==> src/rtl/mul_float_pkg.sv <==
// Shared constants, tag-FIFO entry type and id-width helper for the
// float multiplier arbiter.
package mul_float_pkg;

    localparam logic [31:0] P_ZERO = 32'h0000_0000;
    localparam logic [31:0] P_INF  = 32'h7F80_0000;
    localparam logic [31:0] P_NAN  = 32'h7FC0_0000;

    // Widest requester id supported (8 requesters).
    localparam int P_TAG_ID_W = 3;

    typedef struct packed {
        logic [P_TAG_ID_W-1:0] id;
    } tag_entry_t;

    function automatic int f_id_w(input int n);
        return (n <= 2) ? 1 : $clog2(n);
    endfunction

endpackage

==> src/rtl/mul_float_tag_fifo.sv <==
// In-order tag FIFO: remembers which requester owns each multiplier op.
module mul_float_tag_fifo
    import mul_float_pkg::*;
#(
    parameter int P_DEPTH = 8,
    localparam int CW = $clog2(P_DEPTH + 1),
    localparam int PW = (P_DEPTH > 1) ? $clog2(P_DEPTH) : 1
) (
    input  logic          iCLOCK,
    input  logic          inRESET,
    input  logic          iCLEAR,
    input  logic          iPUSH,
    input  tag_entry_t    iPUSH_DATA,
    input  logic          iPOP,
    output tag_entry_t    oHEAD,
    output logic [CW-1:0] oCOUNT,
    output logic          oEMPTY
);

    tag_entry_t    mem_q [P_DEPTH];
    tag_entry_t    mem_d [P_DEPTH];
    logic [PW-1:0] wr_q, wr_d, rd_q, rd_d;
    logic [CW-1:0] count_q, count_d;
    logic          full, empty, do_push, do_pop;

    always_comb begin
        full    = (count_q == CW'(P_DEPTH));
        empty   = (count_q == '0);
        do_push = iPUSH && !full;
        do_pop  = iPOP && !empty;

        mem_d = mem_q;
        if (do_push) mem_d[wr_q] = iPUSH_DATA;

        wr_d = wr_q;
        rd_d = rd_q;
        if (do_push) wr_d = (wr_q == PW'(P_DEPTH - 1)) ? '0 : wr_q + 1'b1;
        if (do_pop)  rd_d = (rd_q == PW'(P_DEPTH - 1)) ? '0 : rd_q + 1'b1;

        unique case ({do_push, do_pop})
            2'b10:   count_d = count_q + 1'b1;
            2'b01:   count_d = count_q - 1'b1;
            default: count_d = count_q;
        endcase

        // Clearing drops in-flight tags; stale memory contents are harmless.
        if (iCLEAR) begin
            wr_d    = '0;
            rd_d    = '0;
            count_d = '0;
        end
    end

    always_ff @(posedge iCLOCK or negedge inRESET) begin
        if (!inRESET) begin
            mem_q   <= '{default: '0};
            wr_q    <= '0;
            rd_q    <= '0;
            count_q <= '0;
        end else begin
            mem_q   <= mem_d;
            wr_q    <= wr_d;
            rd_q    <= rd_d;
            count_q <= count_d;
        end
    end

    assign oHEAD  = mem_q[rd_q];
    assign oCOUNT = count_q;
    assign oEMPTY = empty;

endmodule

==> src/rtl/mul_float_arbiter.sv <==
// Round-robin sharing of one pipelined float multiplier among P_REQ_N
// requesters, with registered issue and response stages.
module mul_float_arbiter
    import mul_float_pkg::*;
#(
    parameter int P_REQ_N     = 4,
    parameter int P_TAG_DEPTH = 8,
    parameter int P_ID_W      = f_id_w(P_REQ_N)
) (
    input  logic                  iCLOCK,
    input  logic                  inRESET,
    input  logic                  iRESET_SYNC,
    input  logic [P_REQ_N-1:0]    iREQ_VALID,
    output logic [P_REQ_N-1:0]    oREQ_BUSY,
    input  logic [P_REQ_N*32-1:0] iREQ_A,
    input  logic [P_REQ_N*32-1:0] iREQ_B,
    output logic                  oMUL_VALID,
    input  logic                  iMUL_BUSY,
    output logic [31:0]           oMUL_A,
    output logic [31:0]           oMUL_B,
    input  logic                  iMUL_VALID,
    output logic                  oMUL_BUSY,
    input  logic [31:0]           iMUL_DATA,
    output logic [P_REQ_N-1:0]    oRES_VALID,
    input  logic [P_REQ_N-1:0]    iRES_BUSY,
    output logic [31:0]           oRES_DATA,
    output logic                  oERR
);

    localparam int CW = $clog2(P_TAG_DEPTH + 1);

    logic [P_REQ_N-1:0] grant;
    logic [P_ID_W-1:0]  grant_id, idx;
    logic               can_grant, found;

    logic [P_ID_W-1:0]  rr_last_q, rr_last_d;
    logic               issue_valid_q, issue_valid_d;
    logic [31:0]        issue_a_q, issue_a_d, issue_b_q, issue_b_d;
    logic               res_valid_q, res_valid_d;
    logic [31:0]        res_data_q, res_data_d;
    logic [P_ID_W-1:0]  res_id_q, res_id_d;
    logic               err_q, err_d;

    logic               mul_busy, push, pop, fifo_empty;
    logic [CW-1:0]      tag_count;
    tag_entry_t         push_entry, head_entry;
    logic [P_REQ_N-1:0] res_vec;

    mul_float_tag_fifo #(.P_DEPTH(P_TAG_DEPTH)) u_tag_fifo (
        .iCLOCK     (iCLOCK),
        .inRESET    (inRESET),
        .iCLEAR     (iRESET_SYNC),
        .iPUSH      (push),
        .iPUSH_DATA (push_entry),
        .iPOP       (pop),
        .oHEAD      (head_entry),
        .oCOUNT     (tag_count),
        .oEMPTY     (fifo_empty)
    );

    // Count is registered, so a pop this cycle cannot free a slot this cycle.
    always_comb begin
        grant     = '0;
        grant_id  = '0;
        idx       = '0;
        found     = 1'b0;
        can_grant = (tag_count < CW'(P_TAG_DEPTH)) && !iMUL_BUSY;
        for (int k = 1; k <= P_REQ_N; k++) begin
            idx = P_ID_W'((int'(rr_last_q) + k) % P_REQ_N);
            if (!found && can_grant && iREQ_VALID[idx]) begin
                grant[idx] = 1'b1;
                grant_id   = idx;
                found      = 1'b1;
            end
        end
    end

    assign mul_busy = res_valid_q && iRES_BUSY[res_id_q];

    always_comb begin
        rr_last_d     = rr_last_q;
        issue_valid_d = issue_valid_q;
        issue_a_d     = issue_a_q;
        issue_b_d     = issue_b_q;
        res_valid_d   = res_valid_q;
        res_data_d    = res_data_q;
        res_id_d      = res_id_q;
        err_d         = err_q;
        push          = |grant;
        pop           = 1'b0;
        push_entry.id = P_TAG_ID_W'(grant_id);

        if (!iMUL_BUSY) begin
            issue_valid_d = |grant;
            if (|grant) begin
                issue_a_d = iREQ_A[int'(grant_id)*32 +: 32];
                issue_b_d = iREQ_B[int'(grant_id)*32 +: 32];
            end
        end
        if (|grant) rr_last_d = grant_id;

        if (!mul_busy) begin
            res_valid_d = iMUL_VALID && !fifo_empty;
            res_data_d  = iMUL_DATA;
            res_id_d    = P_ID_W'(head_entry.id);
            pop         = iMUL_VALID && !fifo_empty;
            // A result with no owner is a protocol violation; drop it.
            if (iMUL_VALID && fifo_empty) err_d = 1'b1;
        end

        if (iRESET_SYNC) begin
            rr_last_d     = P_ID_W'(P_REQ_N - 1);
            issue_valid_d = 1'b0;
            issue_a_d     = P_ZERO;
            issue_b_d     = P_ZERO;
            res_valid_d   = 1'b0;
            res_data_d    = P_ZERO;
            res_id_d      = '0;
            err_d         = 1'b0;
            push          = 1'b0;
            pop           = 1'b0;
        end
    end

    always_ff @(posedge iCLOCK or negedge inRESET) begin
        if (!inRESET) begin
            rr_last_q     <= P_ID_W'(P_REQ_N - 1);
            issue_valid_q <= 1'b0;
            issue_a_q     <= P_ZERO;
            issue_b_q     <= P_ZERO;
            res_valid_q   <= 1'b0;
            res_data_q    <= P_ZERO;
            res_id_q      <= '0;
            err_q         <= 1'b0;
        end else begin
            rr_last_q     <= rr_last_d;
            issue_valid_q <= issue_valid_d;
            issue_a_q     <= issue_a_d;
            issue_b_q     <= issue_b_d;
            res_valid_q   <= res_valid_d;
            res_data_q    <= res_data_d;
            res_id_q      <= res_id_d;
            err_q         <= err_d;
        end
    end

    always_comb begin
        res_vec = '0;
        for (int i = 0; i < P_REQ_N; i++) begin
            res_vec[i] = res_valid_q && (res_id_q == P_ID_W'(i));
        end
    end

    assign oREQ_BUSY  = ~grant;
    assign oMUL_VALID = issue_valid_q;
    assign oMUL_A     = issue_a_q;
    assign oMUL_B     = issue_b_q;
    assign oMUL_BUSY  = mul_busy;
    assign oRES_VALID = res_vec;
    assign oRES_DATA  = res_data_q;
    assign oERR       = err_q;

endmodule

==> config.mk <==
export PLATFORM = asap7
export DESIGN_NAME = mul_float_arbiter
export DESIGN_NICKNAME = d
export VERILOG_FILES = /design/src/rtl/mul_float_pkg.sv /design/src/rtl/mul_float_tag_fifo.sv /design/src/rtl/mul_float_arbiter.sv
export SDC_FILE = /design/constraint.sdc
export NUM_CORES = 1
export LEC_CHECK = 0
export BUFFER_PORTS_ARGS = -buffer_cell BUFx2_ASAP7_75t_R
export CORE_ASPECT_RATIO = 0.75
export CORE_MARGIN = 0.5
export CORE_UTILIZATION = 53
export CORNER = WC
export CTS_CLUSTER_DIAMETER = 30
export DETAILED_ROUTE_END_ITERATION = 8
export PLACE_DENSITY_LB_ADDON = 0.1
export SYNTH_ARGS = -nofsm -noshare
export SYNTH_HDL_FRONTEND = slang
export SYNTH_HIERARCHICAL = 1
export SYNTH_MINIMUM_KEEP_SIZE = 0
export SYNTH_SLANG_ARGS = --single-unit
==> constraint.sdc <==
# times in ps, capacitances in fF
create_clock -name iCLOCK -period 915 [get_ports iCLOCK]
set_clock_uncertainty 5 [all_clocks]
set_input_delay 91.5 -clock iCLOCK [delete_from_list [all_inputs] [get_ports iCLOCK]]
set_output_delay 91.5 -clock iCLOCK [all_outputs]
set_load 2 [all_outputs]
==> asap7_excerpts/config.mk <==
# From asap7/config.mk (excerpt)
# The design's config.mk overrides what is set with ?=.
export DONT_USE_CELLS          = *x1p*_ASAP7* *xp*_ASAP7*
export DONT_USE_CELLS          += SDF* ICG*
export PLACE_DENSITY ?= 0.60
export MIN_ROUTING_LAYER       ?= M2
export MIN_CLK_ROUTING_LAYER   ?= M4
export MAX_ROUTING_LAYER       ?= M7
==> asap7_excerpts/tech.lef <==
# From asap7/lef/asap7_tech_1x_201209.lef (excerpt)
LAYER M2
  TYPE ROUTING ;
  DIRECTION HORIZONTAL ;
  WIDTH 0.018 ;
  PITCH 0.045 0.036 ;
END M2
LAYER M3
  TYPE ROUTING ;
  DIRECTION VERTICAL ;
  PITCH 0.036 ;
  WIDTH 0.018 ;
END M3
LAYER M4
  TYPE ROUTING ;
  DIRECTION HORIZONTAL ;
  PITCH 0.048 ;
  WIDTH 0.024 ;
END M4
LAYER M5
  TYPE ROUTING ;
  DIRECTION VERTICAL ;
  PITCH 0.048 ;
  WIDTH 0.024 ;
END M5
LAYER M6
  TYPE ROUTING ;
  DIRECTION HORIZONTAL ;
  PITCH 0.064 ;
  WIDTH 0.032 ;
END M6
LAYER M7
  TYPE ROUTING ;
  DIRECTION VERTICAL ;
  PITCH 0.064 ;
  WIDTH 0.032 ;
  TYPE ROUTING ;
  DIRECTION VERTICAL ;
END M7
# From asap7/lef/asap7sc7p5t_28_R_1x_220121a.lef (excerpt)
SITE asap7sc7p5t
  CLASS CORE ;
  SIZE 0.054 BY 0.270 ;
END asap7sc7p5t
==> asap7_excerpts/setRC.tcl <==
# From asap7/setRC.tcl (excerpt)
# kohm/um and fF/um, for estimates until the routed wires are extracted.
set_layer_rc -layer M2 -resistance 4.62311E-02 -capacitance 1.84542E-01
set_layer_rc -layer M3 -resistance 3.63251E-02 -capacitance 1.53955E-01
set_layer_rc -layer M4 -resistance 2.03083E-02 -capacitance 1.89434E-01
set_layer_rc -layer M5 -resistance 1.93005E-02 -capacitance 1.71593E-01
set_layer_rc -layer M6 -resistance 1.18619E-02 -capacitance 1.76146E-01
set_layer_rc -layer M7 -resistance 1.25311E-02 -capacitance 1.47030E-01
set_wire_rc -signal -resistance 3.23151E-02 -capacitance 1.73323E-01
set_wire_rc -clock -resistance 5.13971E-02 -capacitance 1.44549E-01
==> asap7_excerpts/cells.lib <==
/* An excerpt, not the whole library; the values are those that the flow read. Cells: for some kinds
   of gate, the type with the most instances after synthesis (run 1). Some cells of the worst setup
   path after layout (run 1) are included. Some of that path's arcs have their delay table, with
   only the index points near the path's slews and loads. Of an arc's conditions, only those that
   set its delay on the path are kept. The other tables are samples, cut to their first index
   points. Units and nominal conditions, the same in each file, are given once. Everything else is
   left out. */
/* asap7/lib/NLDM/asap7sc7p5t_AO_RVT_SS_nldm_211120.lib.gz */
library (asap7sc7p5t_AO_RVT_SS_nldm_211120) {
  delay_model : table_lookup;
  capacitive_load_unit (1,ff);
  leakage_power_unit : "1pW";
  time_unit : "1ps";
  voltage_unit : "1V";
  nom_temperature : 100;
  nom_voltage : 0.63;
  operating_conditions (PVT_0P63V_100C) {
    process : 1;
    temperature : 100;
    voltage : 0.63;
  }
  lu_table_template (delay_template_7x7_x1) {
    variable_1 : input_net_transition;
    variable_2 : total_output_net_capacitance;
  }
  cell (AO21x1_ASAP7_75t_R) {
    area : 0.08748;
    pin (Y) {
      direction : output;
      function : "(A1 * A2) + (B)";
      timing () {
        related_pin : "B";
        timing_sense : positive_unate;
        timing_type : combinational;
        when : "(!A1 * A2)";
        cell_fall (delay_template_7x7_x1) {
          index_1 ("10, 20");
          index_2 ("2.88, 5.76, 11.52");
          values ( \
            "45.1118, 59.6041, 87.6796", \
            "47.4676, 61.9615, 90.0488" \
          );
        }
      }
    }
    pin (A1) {
      direction : input;
      capacitance : 0.514506;
    }
    pin (A2) {
      direction : input;
      capacitance : 0.528252;
    }
    pin (B) {
      direction : input;
      capacitance : 0.529141;
    }
  }
}
/* asap7/lib/NLDM/asap7sc7p5t_INVBUF_RVT_SS_nldm_220122.lib.gz */
library (asap7sc7p5t_INVBUF_RVT_SS_nldm_211120) {
  cell (BUFx2_ASAP7_75t_R) {
    area : 0.0729;
    leakage_power () {
      value : 1885.9;
    }
    pin (Y) {
      direction : output;
      function : "A";
    }
    pin (A) {
      direction : input;
      capacitance : 0.5065;
    }
  }
  cell (INVx1_ASAP7_75t_R) {
    area : 0.04374;
    leakage_power () {
      value : 707.158;
    }
    pin (Y) {
      direction : output;
      function : "!A";
    }
    pin (A) {
      direction : input;
      capacitance : 0.578766;
    }
  }
}
/* asap7/lib/NLDM/asap7sc7p5t_OA_RVT_SS_nldm_211120.lib.gz */
library (asap7sc7p5t_OA_RVT_SS_nldm_211120) {
  power_lut_template (power_template_7x7_x1) {
    variable_1 : input_transition_time;
    variable_2 : total_output_net_capacitance;
  }
  cell (OA211x2_ASAP7_75t_R) {
    area : 0.11664;
    leakage_power () {
      value : 2244.72;
    }
    pin (Y) {
      direction : output;
      function : "(A1 * B * C) + (A2 * B * C)";
      internal_power () {
        related_pin : "C";
        when : "(!A1 * A2 * B)";
        rise_power (power_template_7x7_x1) {
          index_1 ("5, 10, 20");
          index_2 ("1.44, 2.88, 5.76");
          values ( \
            "0.144204, 0.147983, 0.153356", \
            "0.143526, 0.147316, 0.152739", \
            "0.142332, 0.146423, 0.15177" \
          );
        }
      }
    }
    pin (A1) {
      direction : input;
      capacitance : 0.452518;
    }
    pin (A2) {
      direction : input;
      capacitance : 0.481403;
    }
    pin (B) {
      direction : input;
      capacitance : 0.364942;
    }
    pin (C) {
      direction : input;
      capacitance : 0.375156;
    }
  }
}
/* asap7/lib/NLDM/asap7sc7p5t_SEQ_RVT_SS_nldm_220123.lib */
library (asap7sc7p5t_SEQ_RVT_SS_nldm_220123) {
  power_lut_template (passive_power_template_7x1) {
    variable_1 : input_transition_time;
  }
  cell (DFFASRHQNx1_ASAP7_75t_R) {
    area : 0.37908;
    leakage_power () {
      value : 4004.39;
    }
    pin (QN) {
      direction : output;
      function : "IQN";
    }
    pin (CLK) {
      direction : input;
      capacitance : 0.433982;
      internal_power () {
        when : "(!D * !RESETN * !SETN * !QN)";
        rise_power (passive_power_template_7x1) {
          index_1 ("5, 10, 20");
          values ( \
            "0.212268, 0.210696, 0.208206" \
          );
        }
      }
    }
    pin (D) {
      direction : input;
      capacitance : 0.527811;
    }
    pin (RESETN) {
      direction : input;
      capacitance : 0.704025;
    }
    pin (SETN) {
      direction : input;
      capacitance : 1.02641;
    }
    ff (IQN,IQNN) {
      clear : "!SETN";
      clocked_on : "CLK";
      next_state : "!D";
      preset : "!RESETN";
    }
  }
}
/* asap7/lib/NLDM/asap7sc7p5t_SIMPLE_RVT_SS_nldm_211120.lib.gz */
library (asap7sc7p5t_SIMPLE_RVT_SS_nldm_211120) {
  lu_table_template (delay_template_7x7_x1) {
    variable_1 : input_net_transition;
    variable_2 : total_output_net_capacitance;
  }
  cell (AND3x1_ASAP7_75t_R) {
    area : 0.08748;
    leakage_power () {
      value : 1507.8;
    }
    pin (Y) {
      direction : output;
      function : "(A * B * C)";
    }
    pin (A) {
      direction : input;
      capacitance : 0.548668;
    }
    pin (B) {
      direction : input;
      capacitance : 0.511133;
    }
    pin (C) {
      direction : input;
      capacitance : 0.510343;
    }
  }
  cell (AND4x1_ASAP7_75t_R) {
    area : 0.10206;
    pin (Y) {
      direction : output;
      function : "(A * B * C * D)";
      timing () {
        related_pin : "B";
        timing_sense : positive_unate;
        timing_type : combinational;
        cell_fall (delay_template_7x7_x1) {
          index_1 ("20, 40, 80, 160");
          index_2 ("0.72, 1.44, 2.88, 5.76");
          values ( \
            "27.0695, 31.1112, 38.4477, 52.5614", \
            "33.3366, 37.4677, 44.839, 58.9831", \
            "41.7653, 46.0759, 53.7013, 67.9761", \
            "52.3759, 57.0973, 65.0396, 79.4439" \
          );
        }
      }
    }
    pin (A) {
      direction : input;
      capacitance : 0.553061;
    }
    pin (B) {
      direction : input;
      capacitance : 0.510941;
    }
    pin (C) {
      direction : input;
      capacitance : 0.507309;
    }
    pin (D) {
      direction : input;
      capacitance : 0.526481;
    }
  }
  cell (NAND2x1_ASAP7_75t_R) {
    area : 0.08748;
    pin (Y) {
      direction : output;
      function : "(!A) + (!B)";
      timing () {
        related_pin : "B";
        timing_sense : negative_unate;
        timing_type : combinational;
        cell_rise (delay_template_7x7_x1) {
          index_1 ("20, 40");
          index_2 ("0.72, 1.44");
          values ( \
            "17.548, 22.3197", \
            "23.1055, 29.3877" \
          );
        }
      }
    }
    pin (A) {
      direction : input;
      capacitance : 0.924899;
    }
    pin (B) {
      direction : input;
      capacitance : 0.924444;
    }
  }
  cell (NOR2x1_ASAP7_75t_R) {
    area : 0.08748;
    pin (Y) {
      direction : output;
      function : "(!A * !B)";
      timing () {
        related_pin : "B";
        timing_sense : negative_unate;
        timing_type : combinational;
        cell_rise (delay_template_7x7_x1) {
          index_1 ("20, 40, 80");
          index_2 ("1.44, 2.88, 5.76");
          values ( \
            "21.2471, 30.6211, 48.9933", \
            "26.8619, 36.9603, 55.316", \
            "33.7926, 47.462, 68.3238" \
          );
        }
      }
    }
    pin (A) {
      direction : input;
      capacitance : 0.940205;
    }
    pin (B) {
      direction : input;
      capacitance : 0.955654;
    }
  }
  cell (OR4x1_ASAP7_75t_R) {
    area : 0.10206;
    pin (Y) {
      direction : output;
      function : "(A) + (B) + (C) + (D)";
      timing () {
        related_pin : "B";
        timing_sense : positive_unate;
        timing_type : combinational;
        cell_fall (delay_template_7x7_x1) {
          index_1 ("40, 80");
          index_2 ("0.72, 1.44");
          values ( \
            "60.2463, 66.5584", \
            "68.0551, 74.5163" \
          );
        }
      }
    }
    pin (A) {
      direction : input;
      capacitance : 0.553988;
    }
    pin (B) {
      direction : input;
      capacitance : 0.50988;
    }
    pin (C) {
      direction : input;
      capacitance : 0.505853;
    }
    pin (D) {
      direction : input;
      capacitance : 0.524946;
    }
  }
}
### Word-level counts from Yosys, hierarchy flattened

Cells that the tools add are included.

| storage, ports and cells | value |
|---|---|
| register bits after elaboration | 137 |
| input bits | 301 |
| output and inout port bits | 107 |
| logic and storage cells | 161 |

| operators by class | value |
|---|---|
| add/sub/neg operators | 8 |
| $lt $le $gt $ge | 13 |
| equality and inequality tests | 10 |
| shift-type cells | 2 |
| mux-type cells | 65 |
| bitwise operators | 6 |
| reduce and logical (&&, ||, !) cells | 38 |

Operators with widths:

| kind | count |
|---|---|
| 32-bit 2-to-1 mux | 8 |
| 128-bit by 8-bit indexed part select with 32-bit output | 2 |
| 24-bit bitwise mux | 1 |
| 1-bit logical AND | 22 |
| 1-bit 2-to-1 mux | 22 |
| 3-bit 2-to-1 mux | 7 |
| 2-bit 2-to-1 mux | 10 |
| 4-bit 2-to-1 mux | 5 |
| 2-bit by 3-bit less-than comparator with 1-bit output, second input constant | 5 |
| 4-bit bitwise OR | 3 |
| 1-bit binary-select mux with 2-bit select | 5 |
| 3-bit binary-select mux with 3-bit select | 1 |
| 3-bit demux with 3-bit select | 1 |
| 1-bit demux with 2-bit select | 4 |
| 2-bit by 1-bit >= comparator with 1-bit output, second input constant | 4 |
| 4-bit >= comparator, second input constant | 2 |
| 3-bit NOT with 4-bit output | 2 |
| 4-bit one-hot mux with 2 select lines | 1 |
| 2-bit nonzero test | 4 |
| 3-bit by 1-bit adder with 3-bit output, second input constant | 2 |
| 2-bit equality test, second input constant | 3 |
| 3-bit equality test, second input constant | 2 |
| 1-bit zero test | 6 |
| 2-bit by 1-bit adder with 2-bit output, second input constant | 2 |
| other kinds (14) | 18 |

### Longest topological paths before layout

Gate-level depths: netlist (run 1).

| depth | value |
|---|---|
| word-level depth | 23 |
| depth in mapped cells | 17 |

### By module

Netlist (run 1), hierarchy kept.

By module, submodules not included:

| module | times used | cells each | area an instance (µm²) |
|---|---|---|---|
| mul_float_arbiter | 1 | 1064 | 134.311 |
| mul_float_tag_fifo | 1 | 196 | 27.687 |

### Worst setup path after synthesis (run 1)

No wires, ideal clock.

| path | value |
|---|---|
| path type | register to register |
| start point | register rr_last_q[1] |
| end point | register u_tag_fifo.count_q[2], in the netlist u_tag_fifo/oCOUNT[2] |
| setup time | 34.5 ps |
| arrival time | 715.2 ps |
| data required time | 875.5 ps |
| path slack | 160.3 ps |
| stages on the path, launching flop included | 17 |
| period minus slack after synthesis | 754.7 ps |
| path through | DFFASRHQNx1 > BUFx12f > BUFx12f > OA21x2 > OR4x2 > AND2x2 > AND4x1 > NOR2x1 > BUFx3 > BUFx3 > OA21x2 > NOR2x1 > FAx1 > INVx1 > NAND3x1 > AND4x1 > AO21x1 |

| on the way | value |
|---|---|
| word-level cells in the longest chain between the ends | 23 |
| elaborated cells on any way between the ends | 60 |
| classes of those cells | add/sub: 4; order compare: 8; eq/ne: 2; mux: 26; bitwise: 3; reduce/logical: 17 |

Ends and longest elaborated chain:

| what | RTL line | source |
|---|---|---|
| start, declared | mul_float_arbiter.sv:36 | `logic [P_ID_W-1:0] rr_last_q, rr_last_d;` |
| start signal, assigned | mul_float_arbiter.sv:127 | `rr_last_q <= P_ID_W'(P_REQ_N - 1);` |
| start signal, assigned | mul_float_arbiter.sv:136 | `rr_last_q <= rr_last_d;` |
| branches (longest 16 deep; another with 2-bit by 3-bit less-than comparator with 1-bit output) | -- |  |
| 4-bit 2-to-1 mux * | mul_float_arbiter.sv:70 | `if (!found && can_grant && iREQ_VALID[idx]) begin` |
| 4-bit OR reduction * | mul_float_arbiter.sv:89 | `push = \|grant;` |
| 1-bit 2-to-1 mux * | mul_float_arbiter.sv:111 | `if (iRESET_SYNC) begin` |
| 1-bit logical AND * | mul_float_tag_fifo.sv:29 | `do_push = iPUSH && !full;` |
| 2-bit by 1-bit equality test with 1-bit output or 2-bit equality test (tied branches) | mul_float_tag_fifo.sv:40 | `unique case ({do_push, do_pop})` |
| 4-bit one-hot mux with 2 select lines | mul_float_tag_fifo.sv:40 |  |
| 4-bit 2-to-1 mux | mul_float_tag_fifo.sv:47 | `if (iCLEAR) begin` |
| end signal, assigned | mul_float_tag_fifo.sv:64 | `count_q <= count_d;` |
| end, declared | mul_float_tag_fifo.sv:23 | `logic [CW-1:0] count_q, count_d;` |

Every way passes the cells marked *. The select of a mux whose other input is x is not followed.
A chain may end at the register's enable or synchronous reset.

### Worst setup path in the final report (run 1)

| path | value |
|---|---|
| start point | register rr_last_q[1] |
| end point | register u_tag_fifo.count_q[3], in the netlist u_tag_fifo/oCOUNT[3] |

The elaborated chain is that of the path after synthesis.

### The excerpt's cells in the synthesized netlist (run 1)

Instances and area:

| cell | count | area of all instances (µm²) |
|---|---|---|
| OA211x2 | 147 | 17.146 |
| AND3x1 | 140 | 12.247 |
| DFFASRHQNx1 | 137 | 51.934 |
| INVx1 | 137 | 5.992 |
| BUFx2 | 118 | 8.602 |
| OR4x1 | 74 | 7.552 |
| AO21x1 | 67 | 5.861 |
| NOR2x1 | 55 | 4.811 |
| NAND2x1 | 36 | 3.149 |
| AND4x1 | 5 | 0.510 |
| types not in the excerpt (29) | 344 | 44.192 |
| all cells | 1260 | 161.998 |

### Cell delays on the worst setup path of the routed design (run 1)

Loads are pin plus wire capacitance. Wire resistance can move a delay away from a plain table lookup.

| launch | value |
|---|---|
| path type | register to register |
| clock arrival at the launching flip-flop | 123.0 ps |

Arcs:

| cell | arc | edges | input wire delay (ps) | input slew (ps) | fanout | load (fF) | arc delay (ps) |
|---|---|---|---|---|---|---|---|
| DFFASRHQNx1 | CLK->QN | rise->rise | 0.0 | 21.8 | 12 | 10.75 | 158.8 |
| BUFx3 | A->Y | rise->rise | 0.4 | 175.3 | 15 | 10.93 | 80.8 |
| INVx1 | A->Y | rise->fall | 1.6 | 63.4 | 9 | 5.90 | 55.4 |
| OR4x1 | B->Y | fall->fall | 0.3 | 71.1 | 1 | 0.69 | 66.0 |
| AND4x1 | B->Y | fall->fall | 0.1 | 25.0 | 2 | 1.26 | 31.6 |
| AO21x1 | B->Y | fall->fall | 0.1 | 18.3 | 6 | 4.11 | 53.0 |
| AND4x1 | B->Y | fall->fall | 0.4 | 50.1 | 4 | 3.49 | 49.9 |
| NOR2x1 | B->Y | fall->rise | 0.2 | 41.8 | 5 | 3.27 | 39.9 |
| BUFx2 | A->Y | rise->rise | 0.2 | 57.7 | 35 | 25.06 | 110.5 |
| INVx1 | A->Y | rise->fall | 1.1 | 200.6 | 1 | 0.56 | 32.8 |
| OR4x1 | C->Y | fall->fall | 0.0 | 40.3 | 2 | 1.66 | 70.0 |
| NAND2x1 | B->Y | fall->rise | 0.1 | 33.9 | 1 | 0.60 | 20.4 |
| AND4x1 | C->Y | rise->rise | 0.1 | 42.2 | 1 | 0.59 | 49.1 |

| end of the path | value |
|---|---|
| arrival time | 946.0 ps |
| data required time | 1002.7 ps |
| path slack | 56.6 ps |

==> results.txt, run 1 <==
Status - complete, but fails checks
Failing checks - slew limit
Max-cap violations - 0
Number of global-route vias before repair - 12400
Count of input and output buffers - 407
Area delta synth->final - 18.7%
First-pass GRT wire length - 6530 um
Hold Path Cell Cnt - 3
# IOs - 408
Core area - 288 um2
M4 wire len - 726 um
Iteration-0 DRC count of the detailed router - 406
Minimum clock period - 858 ps
Post-Route WL - 4400 um
Global route overflow - 0
Rel. slew slack - -14.4%
Ant. Diodes - 0
Storage element area - 48.9 um2
Max Freq - 1170 MHz
Vias per cell - 8.16
CP endpoint kind - flop
Gpl congestion - 0.611
First-pass DRT Iterations - 4
Die ar. - 331 um2
Worst EP required - 1003 ps
Clock-pin slew on the worst setup and hold paths - 22 ps
Fillcell total - 1645
Synth warnings - 33
Worst path top cell family by delay - simple AND/OR/NAND/NOR gates
Drt drc - 0
Final WS setup - 56.6 ps
Site Rows - 54
CTS sink cnt - 129
Routed via count - 14058
Worst Tran Pin Value - 366 ps
Mapped Area - 156 um2
Hold Crit Class - input port to flop
Critical path startpoint category - flop
Critical Path Source - rr_last_q[1]
Root Driver - BUFx4
Crit path kind - flop to flop
Final hold vios - 0
Layout Utilization - 64.4%
Die height - 15.9 um
Period utilization - 93.8%
RSZ-0062 raised after global routing - no
Wire per inst - 2.56 um
Multi-input gate area - 84.2 um2
R2R setup slack - 57 ps
Synthesized area per cell - 0.128 um2
Worst EP arrival - 946 ps
Worst r2r src - rr_last_q[1]
Crit-path cells - BUFx3, INVx1, OR4x1, AND4x1, AO21x1, AND4x1, NOR2x1, BUFx2, INVx1, OR4x1, NAND2x1, AND4x1
Cts bufs inserted - 17
Wl on M2 - 1530 um
RR Endpoint - u_tag_fifo/oCOUNT[3]
# setup viols final - 0
Hold EP - oMUL_VALID
Worst path bufs/invs - 4
Hpwl dp - 3070 um
Initial Util - 54.2%
Crit path max fanout - 35
Final net count - 1903
Share of cells above drive strength 1 - 47.7%
GR Util All Layers - 15.6%
R2R depth - 12
Cell count after synthesis - 1221
Remaining antenna violation count - 0
VDD IR-drop max - 0.00240 V
Number of gates resized after cts - 0
M3 WL post-DR - 1880 um
Leak - 1980 nW
CTS tree - built
Power per cell area - 4940 nW/um2
HP Start - iMUL_BUSY
Slowest CP cell - DFFASRHQNx1
Placed instance area - 180 um2
Number of H-tree levels - 4
Largest net degree at the start of global routing - 129
Most used cell, CP - AND4x1
Clock Path Buffers - 2
CP Depth - 12
Setup TNS - 0 ps
Pins Over Slew Limit - 81
Worst-Skew Late Latency - 125 ps
Die Span X - 20.8 um
Dpl ws - 70.0 ps
Post-route cell area - 186 um2
Largest stage delay, worst path - 159 ps
power breakdown:
group	switching [W]	internal (W)
registers	0.0000206	0.000146
logic	0.000324	0.000292
clock network	0.0000578	0.0000745
through the flow:
stage | hold WS, ps | power, W | instances
finish | 14.5 | 0.000917 | 1722
global route | 6.49 | 0.000946 | 1722
CTS | 10.1 | 0.000911 | 1722
detailed placement | 94.7 | 0.000778 | 1688
global placement | 94.0 | 0.000774 | 1688
floorplan | 43.7 | 0.000668 | 1347
tightest hold or removal path, delay by kind of cell:
| kind | cells | cell delay (ps) |
|---|---|---|
| AO/OA/AOI/OAI | 1 | 18 |
| buffers and inverters | 1 | 32 |
| AND/OR/NAND/NOR | 1 | 23 |
registers in the layout, summed over array words and instances (netlist names), 3 cells and up:
signal	count
oMUL_A	32
oMUL_B	32
oRES_DATA	32
u_tag_fifo/mem_q	16
u_tag_fifo/oCOUNT	4
u_tag_fifo/rd_q	3
u_tag_fifo/wr_q	3
layout by cell type, fill, tap and decap left out, types with 7 or more instances in the layout:
cell,n
BUFx2,421
AO21x1,59
OA21x2,19
TIEHIx1,129
AND2x2,49
NAND2x1,29
OR3x1,16
OA211x2,144
AO211x2,64
DFFASRHQNx1,129
AND3x1,140
OR4x1,74
BUFx5,7
NOR2x1,50
INVx1,133
OAI21x1,7
BUFx10,16
AO32x1,64
what timing repair did:
action                    CTS  global route
setup buffers               0             0
hold buffers                2             0
hold endpoints to repair    9             0
routing by layer:
metal | vias up | share of wire (%) | track usage (%)
M1 | 4999 | - | -
M2 | 7393 | 35 | 37.3
M3 | 1396 | 43 | 27.4
M4 | 270 | 16 | 7.23
M5 | 0 | 6.1 | 5.44
M6 | 0 | 0 | 0
M7 | - | 0 | 0
cell type report:
class,instances,area share [%]
Timing Repair Buffer,438,17.6
Inverter,135,3.23
Sequential cell,129,26.4
Clock buffer,21,2.14
Tap cell,108,1.70
Tie cell,129,3.04
Clock inverter,11,0.526
Multi-Input combinational cell,751,45.4
worst max path at each step:
stage / to / slack [ps]
after floorplan: u_tag_fifo/oCOUNT[2] / 160
after global placement: u_tag_fifo/oCOUNT[3] / 85
after detailed placement: u_tag_fifo/oCOUNT[3] / 70
after CTS: u_tag_fifo/oCOUNT[3] / 67
after global routing: u_tag_fifo/oCOUNT[3] / 32
final: u_tag_fifo/oCOUNT[3] / 57
(Power assumes the default switching activity.)
==> inputs of run 2 (changes only) <==
BUFFER_PORTS_ARGS = -buffer_cell BUFx4_ASAP7_75t_R   (was -buffer_cell BUFx2_ASAP7_75t_R)
PLACE_DENSITY = 0.81   (was not set)
PLACE_DENSITY_LB_ADDON = not set   (was 0.1)
==> run 2 against run 1 <==
Net effect:
- the flow now finishes without violations
- via count rose by 1.6%
- count of clock-buffer cells in the layout fell by 1
- sequential share of layout area fell by 1.6 points
- largest power group unchanged
==> results.txt, run 2 (synthesis gave the netlist of run 1 again) <==
Post-CTS setup buffers - 0
Worst path top cell family by delay - simple AND/OR/NAND/NOR gates
CP endpoint kind - flop
Commonest non-fill, non-tap cells in the layout - BUFx4 (407), OA211x2 (144), AND3x1 (140)
Clock Path Buffers - 2
Count of input and output buffers - 407
R2R setup slack - 72 ps
Die ar. - 331 um2
Rel. slew slack - 15.1%
Minimum clock period - 843 ps
Wire per inst - 2.62 um
# setup viols final - 0
Setup crit end - u_tag_fifo/oCOUNT[2]
Leak - 2340 nW
Storage element area - 48.9 um2
CP Depth - 14
First-pass DRT Iterations - 4
Die height - 15.9 um
Remaining antenna violation count - 0
Share of cells above drive strength 1 - 47.7%
Max-cap violations - 0
Drt drc - 0
Crit path max fanout - 13
Critical path startpoint category - flop
Power per cell area - 4800 nW/um2
Most common cell after layout, fill and taps aside - BUFx4
Cts bufs inserted - 17
Clock-pin slew on the worst setup and hold paths - 23 ps
CTS sink cnt - 129
Worst r2r src - rr_last_q[1]
CTS tree - built
# IOs - 408
Gpl congestion - 0.593
Root Driver - BUFx4
Site Rows - 54
Slowest CP cell - DFFASRHQNx1
Hpwl dp - 3210 um
Setup TNS - 0 ps
Final hold vios - 0
Largest stage delay, worst path - 160 ps
Critical Path Source - rr_last_q[1]
Period utilization - 92.1%
First-pass GRT wire length - 6700 um
Worst path bufs/invs - 2
Status - finished, final reports clean
Area delta synth->final - 26.7%
Post-Route WL - 4520 um
Routed via count - 14284
Fillcell total - 1520
Initial Util - 54.2%
Worst Tran Pin Value - 272 ps
Vias per cell - 8.29
Number of H-tree levels - 4
Iteration-0 DRC count of the detailed router - 539
Ant. Diodes - 0
Worst-Skew Late Latency - 124 ps
Layout Utilization - 68.7%
Worst EP required - 1002 ps
RSZ-0062 raised after global routing - no
Multi-input gate area - 84.2 um2
Most used cell, CP - AND4x1
Pins Over Slew Limit - 0
Crit path kind - flop to flop
Final net count - 1904
VDD IR-drop max - 0.00299 V
Max Freq - 1190 MHz
Core area - 288 um2
R2R depth - 14
Crit-path cells - BUFx2, NAND2x1, OR3x1, AND4x1, AO21x1, AND4x1, NOR2x1, OA21x2, NOR2x1, FAx1, INVx1, OR3x1, AND4x1, AO21x1
Die Span X - 20.8 um
Number of global-route vias before repair - 12423
GR Util All Layers - 16.0%
Hold Crit Class - input port to asynchronous set/reset pin
Worst EP arrival - 930 ps
Number of gates resized after cts - 0
Global route overflow - 0
RR Endpoint - u_tag_fifo/oCOUNT[2]
Largest net degree at the start of global routing - 129
==> run 2: changes by cell type in the layout (fill, tap and decap cells not counted), sizes merged <==
cell,delta
CKINVDC,+1
==> run 2: worst reg2reg max path: stages, from the launching register on <==
cell	delay (ps)
DFFASRHQNx1	160
BUFx2	78
NAND2x1	35
OR3x1	39
AND4x1	53
AO21x1	54
AND4x1	81
NOR2x1	51
OA21x2	53
NOR2x1	28
FAx1	31
INVx1	31
OR3x1	36
AND4x1	49
AO21x1	28
==> run 2: routing by layer <==
layer | track usage (%) | routed length [um]
M2 | 37.1 | 1430
M3 | 28.8 | 1960
M4 | 6.43 | 726
M5 | 7.43 | 396
M6 | 0 | 1
M7 | 0 | 0
==> run 2: power by group <==
part,total [W],internal (W),switching [W]
clock,0.000138,0.0000765,0.0000615
combinational,0.000645,0.000318,0.000325
sequential,0.000167,0.000146,0.0000206
total,0.000950,0.000541,0.000407
==> run 2: what timing repair did <==
item / in CTS / in global routing
endpoints found under the setup margin: 0 / 0
hold endpoints to repair: 5 / 0
hold buffers: 2 / 0
==> run 2: worst min-delay path by stage <==
stage,slack (ps),start,endpoint,cells after the start
2_1_floorplan,44,inRESET,rr_last_q[0],0
3_3_place_gp,94,oMUL_A[2],oMUL_A[2],2
3_5_place_dp,95,oMUL_A[23],oMUL_A[23],2
4_1_cts,7,iMUL_BUSY,oMUL_VALID,3
5_1_grt,5,iMUL_BUSY,oMUL_VALID,3
6_report,9,inRESET,u_tag_fifo/rd_q[2],2
==> run 2: stage by stage <==
step / instance area [um2] / hold slack, ps / instances / power, W / worst slack, ps
after floorplan: 162 / 43.7 / 1347 / 0.000668 / 160
after global placement: 192 / 93.9 / 1689 / 0.000800 / 118
after detailed placement: 192 / 94.7 / 1689 / 0.000806 / 88.0
after CTS: 198 / 7.46 / 1723 / 0.000944 / 82.2
after global routing: 198 / 4.82 / 1723 / 0.000980 / 48.4
final: 198 / 8.65 / 1723 / 0.000950 / 72.2
==> run 2: layout make-up <==
class	count	share of cell area (%)
clock buffer	20	2.00
clock inverter	12	0.707
inverter	135	3.03
multi-input combinational	751	42.6
sequential	129	24.7
tap	108	1.59
tie	129	2.85
timing repair buffer	439	22.6
